[config.mk]
export PLATFORM = asap7
export DESIGN_NAME = bin_to_bcd_seq_flat
export DESIGN_NICKNAME = d
export VERILOG_FILES = /design/src/rtl/bin_to_bcd_seq_pkg.sv /design/src/rtl/bin_to_bcd_seq_if.sv /design/src/rtl/bin_to_bcd_seq_digit_adjust.sv /design/src/rtl/bin_to_bcd_seq.sv /design/src/flat_wrapper.sv
export SDC_FILE = /design/constraint.sdc
export NUM_CORES = 1
export LEC_CHECK = 0
export ABC_AREA = 1
export BUFFER_PORTS_ARGS = -buffer_cell BUFx2_ASAP7_75t_R
export CAP_MARGIN = 20
export CORE_MARGIN = 1.2
export CORE_UTILIZATION = 63
export CORNER = TC
export DETAILED_ROUTE_END_ITERATION = 10
export PLACE_DENSITY = 0.94
export REMOVE_ABC_BUFFERS = 1
export SLEW_MARGIN = 20
export SYNTH_ARGS = -nofsm -noshare
export SYNTH_HDL_FRONTEND = slang
export SYNTH_HIERARCHICAL = 1
export SYNTH_MINIMUM_KEEP_SIZE = 0
export SYNTH_SLANG_ARGS = --single-unit
[constraint.sdc]
# times in ps, capacitances in fF
create_clock -name clk -period 485 [get_ports clk]
set_clock_uncertainty 5 [all_clocks]
set_input_delay 48.5 -clock clk [delete_from_list [all_inputs] [get_ports clk]]
set_output_delay 48.5 -clock clk [all_outputs]
set_load 5 [all_outputs]
[src/rtl/bin_to_bcd_seq_pkg.sv]
// Shared constants for the sequential binary-to-BCD converter:
// FSM state encoding and the double-dabble digit-adjust constants.
package bin_to_bcd_seq_pkg;

  localparam logic [1:0] ST_IDLE  = 2'd0;
  localparam logic [1:0] ST_SHIFT = 2'd1;
  localparam logic [1:0] ST_DONE  = 2'd2;

  // A digit at or above the threshold would exceed 9 after doubling,
  // so it is pre-corrected by adding 3 before the shift.
  localparam logic [3:0] BCD_ADJ_THRESH = 4'd5;
  localparam logic [3:0] BCD_ADJ_ADD    = 4'd3;

endpackage

[src/rtl/bin_to_bcd_seq_if.sv]
// Handshake/data bundle between a client and the BCD converter.
// The master drives start/bin_in; the slave (converter) returns results.
interface bin_to_bcd_seq_if #(
  parameter int WIDTH  = 16,
  parameter int DIGITS = 5
);

  logic                  start;
  logic [WIDTH-1:0]      bin_in;
  logic                  busy;
  logic                  done;
  logic [4*DIGITS-1:0]   bcd_out;
  logic [DIGITS-1:0]     blank_out;

  modport master (
    output start, bin_in,
    input  busy, done, bcd_out, blank_out
  );

  modport slave (
    input  start, bin_in,
    output busy, done, bcd_out, blank_out
  );

endinterface

[src/rtl/bin_to_bcd_seq_digit_adjust.sv]
// One double-dabble digit correction: d >= 5 ? d + 3 : d.
module bcd_digit_adjust
  import bin_to_bcd_seq_pkg::*;
(
  input  logic [3:0] d,
  output logic [3:0] q
);

  // Result never wraps: the largest legal input 9 becomes 12.
  assign q = (d >= BCD_ADJ_THRESH) ? d + BCD_ADJ_ADD : d;

endmodule

[src/rtl/bin_to_bcd_seq.sv]
// Sequential double-dabble converter: one input bit per clock, with a
// start/busy/done handshake and a leading-zero blanking mask for the
// downstream 7-segment decoders. Results hold until the next conversion.
module bin_to_bcd_seq
  import bin_to_bcd_seq_pkg::*;
#(
  parameter int WIDTH  = 16,
  parameter int DIGITS = 5
) (
  input  logic            clk,
  input  logic            reset,
  bin_to_bcd_seq_if.slave bus
);

  localparam int CW = $clog2(WIDTH + 1);

  logic [1:0]          state;
  logic [WIDTH-1:0]    shift;
  logic [WIDTH-1:0]    shift_next;
  logic [4*DIGITS-1:0] scratch;
  logic [4*DIGITS-1:0] adjusted;
  logic [4*DIGITS-1:0] scratch_next;
  logic [CW-1:0]       count;
  logic [DIGITS-1:0]   mask_next;
  logic [4*DIGITS-1:0] bcd_q;
  logic [DIGITS-1:0]   blank_q;

  // Per-digit +3 correction, applied to the pre-shift scratch digits.
  for (genvar i = 0; i < DIGITS; i++) begin : g_adj
    bcd_digit_adjust u_adj (
      .d(scratch[4*i +: 4]),
      .q(adjusted[4*i +: 4])
    );
  end

  // The adjusted scratch and the binary shift register move left as one word.
  assign {scratch_next, shift_next} = {adjusted, shift} << 1;

  // Leading-zero mask of the post-shift scratch: bit i set while every digit
  // from i upward is zero; digit 0 is always shown.
  always_comb begin : blank_calc
    logic upper_zero;
    // NOTE: every variable gets a default first so no path leaves it unassigned, which would infer a latch.
    upper_zero = 1'b1;
    mask_next  = '0;
    for (int i = DIGITS - 1; i >= 1; i--) begin
      upper_zero   = upper_zero & (scratch_next[4*i +: 4] == 4'd0);
      mask_next[i] = upper_zero;
    end
  end

  // Conversion FSM. The result and mask are captured on the final shift
  // so they are already valid in the DONE cycle that carries the done pulse.
  always_ff @(posedge clk) begin
    // NOTE: state registers use non-blocking assignments so all of them update together from pre-edge values.
    if (reset) begin
      state   <= ST_IDLE;
      shift   <= '0;
      scratch <= '0;
      count   <= '0;
      bcd_q   <= '0;
      blank_q <= '0;
    end else begin
      case (state)
        ST_IDLE: begin
          if (bus.start) begin
            shift   <= bus.bin_in;
            scratch <= '0;
            count   <= CW'(WIDTH);
            state   <= ST_SHIFT;
          end
        end
        ST_SHIFT: begin
          scratch <= scratch_next;
          shift   <= shift_next;
          count   <= count - 1'b1;
          if (count == CW'(1)) begin
            state   <= ST_DONE;
            bcd_q   <= scratch_next;
            blank_q <= mask_next;
          end
        end
        ST_DONE:  state <= ST_IDLE;
        default:  state <= ST_IDLE;
      endcase
    end
  end

  assign bus.busy      = (state != ST_IDLE);
  assign bus.done      = (state == ST_DONE);
  assign bus.bcd_out   = bcd_q;
  assign bus.blank_out = blank_q;

endmodule

[src/flat_wrapper.sv]
// flat-port wrapper written by rule: the top's interface ports become plain ports
module bin_to_bcd_seq_flat import bin_to_bcd_seq_pkg::*;
#(
  parameter int WIDTH  = 16,
  parameter int DIGITS = 5
)
  (clk, reset, bus_start, bus_bin_in, bus_busy, bus_done, bus_bcd_out, bus_blank_out);
  bin_to_bcd_seq_if #(.WIDTH(WIDTH), .DIGITS(DIGITS)) bus_i ();
  input  logic clk;
  input  logic reset;
  input wire logic [$bits(bus_i.start)-1:0] bus_start;
  input wire logic [$bits(bus_i.bin_in)-1:0] bus_bin_in;
  output wire logic [$bits(bus_i.busy)-1:0] bus_busy;
  output wire logic [$bits(bus_i.done)-1:0] bus_done;
  output wire logic [$bits(bus_i.bcd_out)-1:0] bus_bcd_out;
  output wire logic [$bits(bus_i.blank_out)-1:0] bus_blank_out;
  assign bus_i.start = bus_start;
  assign bus_i.bin_in = bus_bin_in;
  assign bus_busy = bus_i.busy;
  assign bus_done = bus_i.done;
  assign bus_bcd_out = bus_i.bcd_out;
  assign bus_blank_out = bus_i.blank_out;
  bin_to_bcd_seq #(.WIDTH(WIDTH), .DIGITS(DIGITS)) u_core (.clk(clk), .reset(reset), .bus(bus_i));
endmodule
# --- Yosys cells after proc, flatten, opt, wreduce, memory -nomap -nowiden ---
# Index checks and enable logic that the tools add are counted.
word_totals:
  inputBits: 19
  output_inout_bits: 27
  ff_bits: 67
classes:
  n_lt_le_gt_ge: 5
  bitwise_logic: 3
  n_mux: 14
  eq_ne: 5
  reduce_logical: 10
  n_addsub: 6
ops:
  columns: ["cell", "count"]
  rows:
  - ["$pmux 20 s2", 1]
  - ["$pmux 16 s2", 1]
  - ["$ge 4x3->1 const B", 5]
  - ["$mux 20", 1]
  - ["$add 4x2->4 const B", 4]
  - ["$logic_not 4->1", 4]
  - ["$mux 16", 1]
  - ["$mux 4", 4]
  - ["$pmux 5 s2", 1]
  - ["$reduce_and 2->1", 3]
  - ["$eq 5x1->1 const B", 1]
  - ["$mux 5", 1]
  - ["$sub 5x1->5 const B", 1]
  - ["$mux 2", 2]
  - ["$pmux 2 s2", 1]
  - ["$reduce_bool 2->1", 2]
  - ["$add 3x2->3 const B", 1]
  - ["$and 1x1->1", 3]
  - ["$mux 3", 1]
  - ["$eq 2x1->1 const B", 1]
  - ["$eq 2x2->1 const B", 1]
  - ["$logic_not 2->1", 1]
  - ["$ne 2x1->1 const B", 1]
  - ["$ne 2x2->1 const B", 1]

# --- Depth between registers and ports, before layout ---
# Gate-level depths: netlist of the first run.
depth:
  ltp_word: 6
  ltp_mapped: 9

# --- Modules after synthesis ---
# Netlist of the first run, hierarchy kept.
by_module_without_submodules:
  columns: ["module", "cells_per_inst", "seq_area_each_um2", "area_each_um2", "n_inst"]
  rows:
  - ["bin_to_bcd_seq", 329, 19.537, 43.098, 1]
  - ["bcd_digit_adjust", 15, 0.000, 1.618, 5]

# --- Worst setup path after synthesis of the first run ---
# No wires, ideal clock.
synth_path:
  kind: "flip-flop to flip-flop"
  from: "register u_core.scratch[16]"
  to: "register u_core.blank_q[1] (netlist: u_core/bus.blank_out[1])"
  path_stages_with_launch: 10
  setup_ps: 21.6
  period_less_slack_ps: 239.6
  slack_ps: 245.4
  t_arrival_ps: 213.0
  path_cell_list: "DFFHQNx1 INVx1 OAI21x1 AOI21x1 NOR2x1 NOR2x1 NAND2x1 NOR3x1 NAND3x1 AOI21x1"
synth_via:
  elab_chain_len: 6
  word_cells_on_any_way: 7
  cone_classes: "add/sub (1); order compare (1); mux (1); bitwise (3); reduce/logical (1)"
synth_lines:
  columns: ["element", "line", "text"]
  rows:
  - ["start, declared", "bin_to_bcd_seq.sv:20", "logic [4*DIGITS-1:0] scratch;"]
  - ["start signal, assigned", "bin_to_bcd_seq.sv:74", "scratch <= scratch_next;"]
  - ["$ge 4x3->1 / $add 3x2->3 (equally long branches)", "bin_to_bcd_seq_digit_adjust.sv:10", "assign q = (d >= BCD_ADJ_THRESH) ? d + BCD_ADJ_ADD : d;"]
  - ["$mux 3 (*)", "bin_to_bcd_seq_digit_adjust.sv:10", null]
  - ["via u_core.adjusted[16]", "bin_to_bcd_seq.sv:21", "logic [4*DIGITS-1:0] adjusted;"]
  - ["$logic_not 4->1 (*)", "bin_to_bcd_seq.sv:47", "upper_zero = upper_zero & (scratch_next[4*i +: 4] == 4'd0);"]
  - ["$and 1x1->1 (*) (3 in series)", "bin_to_bcd_seq.sv:47", null]
  - ["end signal, assigned", "bin_to_bcd_seq.sv:80", "blank_q <= mask_next;"]
  - ["end, declared", "bin_to_bcd_seq.sv:26", "logic [DIGITS-1:0] blank_q;"]
# Mark *: on every way through the listed nets, which the timed path passes. The rest lies on a longest branch.
# A chain may end at the register's enable or synchronous reset.

# --- Worst setup path after layout of the first run ---
layout_path:
  from: "register u_core.state[1]"
  to: "register u_core.bcd_q[10] (netlist: u_core/bus.bcd_out[10])"
layout_via:
  elab_chain_len: 2
layout_lines:
  columns: ["element", "line", "text"]
  rows:
  - ["start, declared", "bin_to_bcd_seq.sv:17", "logic [1:0] state;"]
  - ["start signal, assigned", "bin_to_bcd_seq.sv:57", "state <= ST_IDLE;"]
  - ["start signal, assigned", "bin_to_bcd_seq.sv:70", "state <= ST_SHIFT;"]
  - ["start signal, assigned", "bin_to_bcd_seq.sv:78", "state <= ST_DONE;"]
  - ["$eq 2x1->1", "bin_to_bcd_seq.sv:64", "case (state)"]
  - ["$reduce_and 2->1 (no line)", null, null]
  - ["end signal, assigned", "bin_to_bcd_seq.sv:79", "bcd_q <= scratch_next;"]
  - ["end, declared", "bin_to_bcd_seq.sv:25", "logic [4*DIGITS-1:0] bcd_q;"]
# No other way between the ends.

==> results of run 1 <==
-- registers in the layout, indices dropped and copies added (netlist names) --
name and count:
u_core/state 2, u_core/count 5, u_core/bus.bcd_out 20, u_core/shift 16, u_core/bus.blank_out 4, u_core/scratch 20
-- routing by layer --
metal | up-vias | GRT usage
M7 | - | 0
M6 | 0 | 0
M5 | 0 | 0.0270
M4 | 23 | 0.0314
M3 | 141 | 0.171
M2 | 1786 | 0.172
M1 | 1380 | -
-- area by class of cell --
class	instances	area, um2
flip-flops and latches	67	19.5
clock inverters	1	0.0729
clock buffers	15	1.90
well taps	64	1.87
repair buffers	47	3.53
inverters	89	3.98
fillers	365	20.6
multi-input cells	224	25.4
tie cells	1	0.0437
-- stage by stage --
stage	utilization	cell area [um2]	setup WS [ps]	power, W	std cells
3_3_place_gp	0.706	54.4	144	0.000231	492
6_report	0.732	56.4	122	0.000353	508
2_1_floorplan	-	49.0	149	0.000222	381
4_1_cts	0.732	56.4	131	0.000354	508
3_5_place_dp	0.706	54.4	136	0.000232	492
5_1_grt	0.732	56.4	119	0.000363	508
-- power groups by stage --
stage | clock (W) | sequential, W | combinational (W)
2_1_floorplan | 0 | 0.000184 | 0.0000380
3_3_place_gp | 0 | 0.000184 | 0.0000468
3_5_place_dp | 0 | 0.000184 | 0.0000475
4_1_cts | 0.000130 | 0.000177 | 0.0000476
5_1_grt | 0.000136 | 0.000177 | 0.0000502
6_report | 0.000129 | 0.000177 | 0.0000475
-- worst max-delay path by stage --
stage | startpoint | to | cells after the start
finish | u_core/state[1]$_SDFFE_PP0P_ | u_core/bus.bcd_out[10]$_SDFFE_PP0P_ | 5
global route | u_core/state[1]$_SDFFE_PP0P_ | u_core/bus.bcd_out[10]$_SDFFE_PP0P_ | 5
CTS | u_core/state[1]$_SDFFE_PP0P_ | u_core/bus.bcd_out[9]$_SDFFE_PP0P_ | 5
detailed placement | u_core/state[1]$_SDFFE_PP0P_ | u_core/bus.blank_out[3]$_SDFFE_PP0P_ | 5
global placement | u_core/state[1]$_SDFFE_PP0P_ | u_core/bus.blank_out[3]$_SDFFE_PP0P_ | 5
floorplan | u_core/state[1]$_SDFFE_PP0P_ | u_core/bus.blank_out[3]$_SDFFE_PP0P_ | 4
-- critical path, cell delays in order, from the launching register on --
cell	delay (ps)
DFFHQNx1	76
NAND2x2	76
NOR3x2	98
BUFx3	58
OAI21x1	19
AOI21x1	12
==> flow_metrics.tcl, run 1 <==
set metrics [dict create \
    finalHoldViolCount 0 \
    drc 0 \
    first_iter_violations 98 \
    area_delta_synth_final_pct 10.5 \
    holdPathStages 3 \
    wl_m2_um 298 \
    setup-violations-final 0 \
    r2r_setup_slack_ps 122 \
    maxSlewViolCount 0 \
    dr.max_layer_used "M5" \
    clkSinkCount 67 \
    worstSetupEndpointType "flip-flop" \
    tightest_slew_ps 159 \
    finalCriticalPeriod_ps 363 \
    drt_wl_total_um 802 \
    antenna_cells 0 \
    setup_tns_ps 0 \
    vdd_drop_max_v 0.00264 \
    rr_startpoint "u_core/state[1]$_SDFFE_PP0P_" \
    powerDensity_nw_per_um2 6270 \
    hp-start "bus_bin_in[0]" \
    root_buffer "BUFx2" \
    cts_tree "built" \
    max_freq_ghz 2.75 \
    post-dp-hpwl_um 587 \
    layout_common_cells "INVx1, DFFHQNx1, BUFx2" \
    first_global_vias 3197 \
    pin_count 46 \
    grt_max_degree 33 \
    postCtsSetupRepairBufs 0 \
    dieArea_um2 130 \
    path_clk_slew_ps 33 \
    nets 458 \
    die_height_um 11.4 \
    maxCapViolCount 0 \
    clk_latency_ps 64 \
    ys_warn_count 38 \
    power.share.clock 0.365 \
    p_seq_frac 0.501 \
    switching_share 0.261 \
    drive_gt1_frac 0.273 \
    finalCritPeriodShare 0.749 \
    cts_resized 0 \
    holdWs_ps 15.4 \
    intPower_w 0.000261 \
    rsz0062_at_grt "false" \
    ctsHoldBuffers 0 \
    cts_buffers 9 \
    grt_pass1_wl_um 1400 \
    rows 32 \
    status "complete, no violations" \
    wire_per_inst_um 1.58 \
    portBuffers 44 \
    worstRegToRegCells 5 \
    combPwrFrac 0.135 \
    routed-wl-m4_um 70 \
    vias 3330 \
    critical_path_class "reg -> reg" \
    avgSynthCellArea_um2 0.127 \
    route.m3.wl_um 414 \
    syn-cell-area_um2 51.0 \
    cp.arrival_ps 417 \
    overflow 0 \
    drt_first_pass_iters 4 \
    ant_nets 0 \
    viasPerCell 6.56 \
    leakagePower_nw 50.7 \
    die_x_um 11.4 \
    hold_path_end "u_core/shift[0]$_SDFFE_PP0P_" \
    initial_core_util 0.663 \
    min_path_type "in -> reg" \
    cts_buffer_depth 2 \
    layout.cells.most_common "INVx1" \
    cp.required_ps 539 \
    syn_inst 403 \
    h-tree-depth 3 \
    coreArea_um2 77.0 \
    track_usage 0.0826 \
    switching_power_w 0.0000921 \
    critPathLaunchType "flip-flop" \
    gp_congestion 0.526 \
    r2r-end "u_core/bus.bcd_out[10]$_SDFFE_PP0P_" \
    crit_fanout 29 \
    relSlewSlack 0.504 \
]
Note: power is estimated with default switching activity, not from simulation.
==> run 2, diff against run 1 <==
Settings changed: CORE_UTILIZATION 63 to 59, PLACE_DENSITY 0.94 to 0.89.
Clock period 485 ps to 335 ps, I/O delays scaled along.
==> flow_metrics.tcl, run 2 (synthesis gave the netlist of run 1 again) <==
set metrics [dict create \
    num-fill-cells 395 \
    holdPathStages 3 \
    wire_per_inst_um 1.50 \
    grt_pass1_wl_um 1390 \
    root_buffer "BUFx2" \
    seqCellArea_um2 19.5 \
    worstSetupEndpointType "flip-flop" \
    rr_startpoint "u_core/count[0]$_SDFFE_PP0P_" \
    vias 3365 \
    first_global_vias 3244 \
    antenna_cells 0 \
    critical_path_class "reg -> reg" \
    hold_path_end "u_core/shift[14]$_SDFFE_PP0P_" \
    drt_wl_total_um 793 \
    crit_fanout 24 \
    rows 33 \
    max_freq_ghz 3.80 \
    track_usage 0.0757 \
    tightest_slew_ps 119 \
    switching_power_w 0.000132 \
    r2r-end "u_core/bus.bcd_out[9]$_SDFFE_PP0P_" \
    die_x_um 11.7 \
    clk_latency_ps 64 \
    p_seq_frac 0.532 \
    pin_count 46 \
    maxSlewViolCount 0 \
    nets 477 \
    drc 0 \
    portBuffers 44 \
    path_clk_slew_ps 33 \
    hp-start "bus_bin_in[14]" \
    finalCritPeriodShare 0.786 \
    layout_common_cells "INVx1, BUFx2, DFFHQNx1" \
    clkSinkCount 67 \
    leakagePower_nw 51.3 \
    pre_cts_ws_ps 67.8 \
    die_height_um 11.7 \
    setup-violations-final 0 \
    r2r_setup_slack_ps 72 \
    ant_nets 0 \
    vdd_drop_max_v 0.00268 \
    viasPerCell 6.36 \
    min_path_type "in -> reg" \
    status "complete, no violations" \
    crit_family "buffers and inverters" \
    finalHoldViolCount 0 \
    worstRegToRegCells 6 \
    path_buf_inv 2 \
    maxCapViolCount 0 \
    finalCriticalPeriod_ps 263 \
    dieArea_um2 137 \
    coreArea_um2 82.3 \
    power.share.clock 0.316 \
    cp.arrival_ps 307 \
    h-tree-depth 3 \
    area_delta_synth_final_pct 12.5 \
    crit_chain "INVx2, NAND3x1, NOR3x2, BUFx3, OAI21x1, AOI21x1" \
    post-dp-hpwl_um 579 \
    combPwrFrac 0.152 \
    power.total_w 0.000481 \
    relSlewSlack 0.629 \
    cts_resized 0 \
    layout.cells.most_common "INVx1" \
    cp.required_ps 379 \
    drive_gt1_frac 0.302 \
    rsz0062_at_grt "false" \
    powerDensity_nw_per_um2 8380 \
    drt_first_pass_iters 3 \
    switching_share 0.274 \
    cts_buffer_depth 2 \
    cp_slowest_cell "DFFHQNx1" \
    multi_input_area_um2 25.4 \
    initial_core_util 0.620 \
    setup_ws_ps 71.7 \
    cts_tree "built" \
    first_iter_violations 120 \
    overflow 0 \
    cts_buffers 9 \
    critPathLaunchType "flip-flop" \
    slowest_delay_ps 68 \
    intPower_w 0.000349 \
    grt_max_degree 31 \
    gp_congestion 0.515 \
]
[run 2: changes by cell type in the layout (fill, tap and decap cells not counted), sizes merged]
| cell | delta |
|---|---|
| BUF | +20 |
| INV | -1 |
[run 2: worst max path at each step]
stage | slack (ps) | startpoint | endpoint | cells past startpoint
floorplan | -0.8 | u_core/state[1]$_SDFFE_PP0P_ | u_core/bus.blank_out[3]$_SDFFE_PP0P_ | 4
CTS | 72 | u_core/count[0]$_SDFFE_PP0P_ | u_core/bus.bcd_out[12]$_SDFFE_PP0P_ | 6
global route | 58 | u_core/count[0]$_SDFFE_PP0P_ | u_core/bus.bcd_out[12]$_SDFFE_PP0P_ | 6
global placement | 72 | reset | u_core/bus.bcd_out[10]$_SDFFE_PP0P_ | 5
finish | 72 | u_core/count[0]$_SDFFE_PP0P_ | u_core/bus.bcd_out[9]$_SDFFE_PP0P_ | 6
detailed placement | 68 | reset | u_core/bus.bcd_out[12]$_SDFFE_PP0P_ | 5
[run 2: cell type report]
class | count | share of cell area
multi-input combinational | 224 | 0.443
sequential | 67 | 0.340
timing repair buffer | 66 | 0.0864
inverter | 89 | 0.0694
tap | 66 | 0.0335
clock buffer | 16 | 0.0264
tie | 1 | 0.000762
[run 2: what timing repair did]
action                                 CTS  global route
setup buffers                            0             0
hold buffers                             5            11
endpoints found under the hold margin    5            12
[run 2: worst reg2reg max path, stage by stage, from the launching register on]
cell and delay (ps):
DFFHQNx1 68, INVx2 22, NAND3x1 22, NOR3x2 31
BUFx3 57, OAI21x1 26, AOI21x1 15
[run 2: power groups by stage]
stage / combinational (W) / sequential, W / clock (W)
floorplan: 0.0000550 / 0.000266 / 0
global placement: 0.0000691 / 0.000266 / 0
detailed placement: 0.0000700 / 0.000267 / 0
CTS: 0.0000712 / 0.000256 / 0.000152
global route: 0.0000771 / 0.000257 / 0.000161
finish: 0.0000730 / 0.000256 / 0.000152
[run 2: per-stage QoR]
| step | area, um2 | TNS [ps] | cells | util | hold WS, ps |
|---|---|---|---|---|---|
| 2_1_floorplan | 49.0 | -0.828 | 381 | - | 23.2 |
| 3_3_place_gp | 54.7 | 0 | 497 | 0.665 | 61.7 |
| 3_5_place_dp | 54.7 | 0 | 497 | 0.665 | 62.4 |
| 4_1_cts | 56.6 | 0 | 518 | 0.688 | 0.00720 |
| 5_1_grt | 57.4 | 0 | 529 | 0.698 | 0.304 |
| 6_report | 57.4 | 0 | 529 | 0.698 | 5.14 |
[run 2: per-layer routing]
| metal | GRT usage | routed length [um] | vias up |
|---|---|---|---|
| M4 | 0.0334 | 84 | 19 |
| M7 | 0 | 0 | - |
| M1 | - | - | 1415 |
| M3 | 0.149 | 384 | 158 |
| M5 | 0.0202 | 17 | 0 |
| M2 | 0.166 | 306 | 1773 |
| M6 | 0 | 0 | 0 |
==> run 3, diff against run 2 <==
Settings changed: CORE_UTILIZATION 59 to 53, PLACE_DENSITY 0.89 to 0.85.
Clock period 335 ps to 215 ps, I/O delays scaled along.
==> flow_metrics.tcl, run 3 (synthesis gave the netlist of run 1 again) <==
set metrics [dict create \
    clk_latency_ps 64 \
    setup-violations-final 57 \
    overflow 0 \
    tightest_slew_ps 78.2 \
    initial_core_util 0.555 \
    area_delta_synth_final_pct 35.2 \
    status "complete, but fails checks" \
    cts_buffers 9 \
    dpl_cell_area_um2 60.8 \
    setup_ws_ps -27.9 \
    layout_common_cells "BUFx2, INVx1, DFFHQNx1" \
    drt_first_pass_iters 2 \
    drc 0 \
    fin_area_um2 69.0 \
    track_usage 0.0797 \
    layout.cells.most_common "BUFx2" \
    intPower_w 0.000561 \
    critical_path_class "reg -> reg" \
    max_freq_ghz 4.12 \
    grt_max_degree 38 \
    finalCriticalPeriod_ps 243 \
    grt_pass1_wl_um 1590 \
    nets 573 \
    clkSinkCount 67 \
    pin_count 46 \
    first_global_vias 3640 \
    dieArea_um2 149 \
    leakagePower_nw 72.9 \
    placed_cells 561 \
    die_x_um 12.2 \
    switching_share 0.298 \
    viasPerCell 6.24 \
    rows 35 \
    failed_checks "negative setup slack" \
    relSlewSlack 0.756 \
    h-tree-depth 3 \
    pre_cts_ws_ps -31.7 \
    cp.required_ps 264 \
    ant_nets 0 \
    maxSlewViolCount 0 \
    maxCapViolCount 0 \
    cp.arrival_ps 291 \
    antenna_cells 0 \
    finalHoldViolCount 0 \
    first_iter_violations 64 \
    post-dp-hpwl_um 661 \
    crit_fanout 7 \
    fin_cells 629 \
    switching_power_w 0.000238 \
    portBuffers 44 \
    worstSetupEndpointType "flip-flop" \
    combPwrFrac 0.221 \
    num-fill-cells 389 \
    powerDensity_nw_per_um2 11600 \
    cts_tree "built" \
    drive_gt1_frac 0.472 \
    min_path_type "in -> reg" \
    vias 3922 \
    power.share.clock 0.279 \
    drt_wl_total_um 1070 \
    gp_congestion 0.515 \
    critPathLaunchType "flip-flop" \
    root_buffer "BUFx2" \
    path_clk_slew_ps 37 \
    cts_buffer_depth 2 \
    holdWs_ps 4.32 \
    wire_per_inst_um 1.71 \
    rsz0062_at_grt "true" \
    die_height_um 12.2 \
    power.total_w 0.000799 \
    coreArea_um2 91.9 \
    vdd_drop_max_v 0.00410 \
    finalCritPeriodShare 1.13 \
    p_seq_frac 0.500 \
]
-- run 3: stage by stage --
stage / util / TNS [ps]
after global placement: 0.662 / -145
after global routing: 0.751 / -919
after detailed placement: 0.662 / -189
final: 0.751 / -552
after CTS: 0.708 / -171
after floorplan: - / -4479
-- run 3: final timing paths --
kind | cells past startpoint | from | to | slack [ps]
hold reg to reg | 3 | u_core/bus.bcd_out[11]$_SDFFE_PP0P_ | u_core/bus.bcd_out[11]$_SDFFE_PP0P_ | 61
setup / recovery | 8 | u_core/scratch[12]$_SDFFE_PP0P_ | u_core/bus.blank_out[4]$_SDFFE_PP0P_ | -28
setup reg to reg | 8 | u_core/scratch[12]$_SDFFE_PP0P_ | u_core/bus.blank_out[4]$_SDFFE_PP0P_ | -28
hold / removal | 4 | reset | u_core/count[0]$_SDFFE_PP0P_ | 4
-- run 3: per-layer routing --
metal | GRT usage | routed length (um)
M7 | 0 | 0
M6 | 0 | 0
M5 | 0.0222 | 18
M4 | 0.0266 | 86
M3 | 0.172 | 590
M2 | 0.165 | 377
-- run 3: layout make-up --
class | instances | area, um2 | area share
multi-input cells | 225 | 26.6 | 0.385
flip-flops and latches | 67 | 19.6 | 0.283
repair buffers | 161 | 15.2 | 0.220
inverters | 89 | 4.21 | 0.0611
well taps | 70 | 2.04 | 0.0296
clock buffers | 13 | 1.12 | 0.0163
clock inverters | 3 | 0.248 | 0.00359
tie cells | 1 | 0.0437 | 0.000634
-- run 3: what timing repair did --
| action | in CTS | in global routing |
|---|---|---|
| resized for setup | 23 | 41 |
| hold buffers | 17 | 8 |
| hold endpoints to repair | 22 | 8 |
| setup endpoints to repair | 27 | 65 |
| setup buffers | 5 | 13 |
| pin swaps | 16 | 46 |
| gates cloned | 4 | 8 |
-- run 3: critical path, stage by stage (launching register included) --
cell	delay (ps)
DFFHQNx1	57
INVx2	22
OAI21x1	25
XOR2x1	33
NOR2x1	15
NAND2x1	16
BUFx3	22
AOI21x1	13
OA21x2	24
-- run 3: power groups by stage --
stage / Combinational [W] / Sequential (W) / Clock (W)
6_report: 0.000177 / 0.000399 / 0.000223
5_1_grt: 0.000183 / 0.000400 / 0.000236
4_1_cts: 0.000146 / 0.000399 / 0.000221
3_5_place_dp: 0.000132 / 0.000415 / 0
3_3_place_gp: 0.000131 / 0.000414 / 0
2_1_floorplan: 0.0000856 / 0.000414 / 0
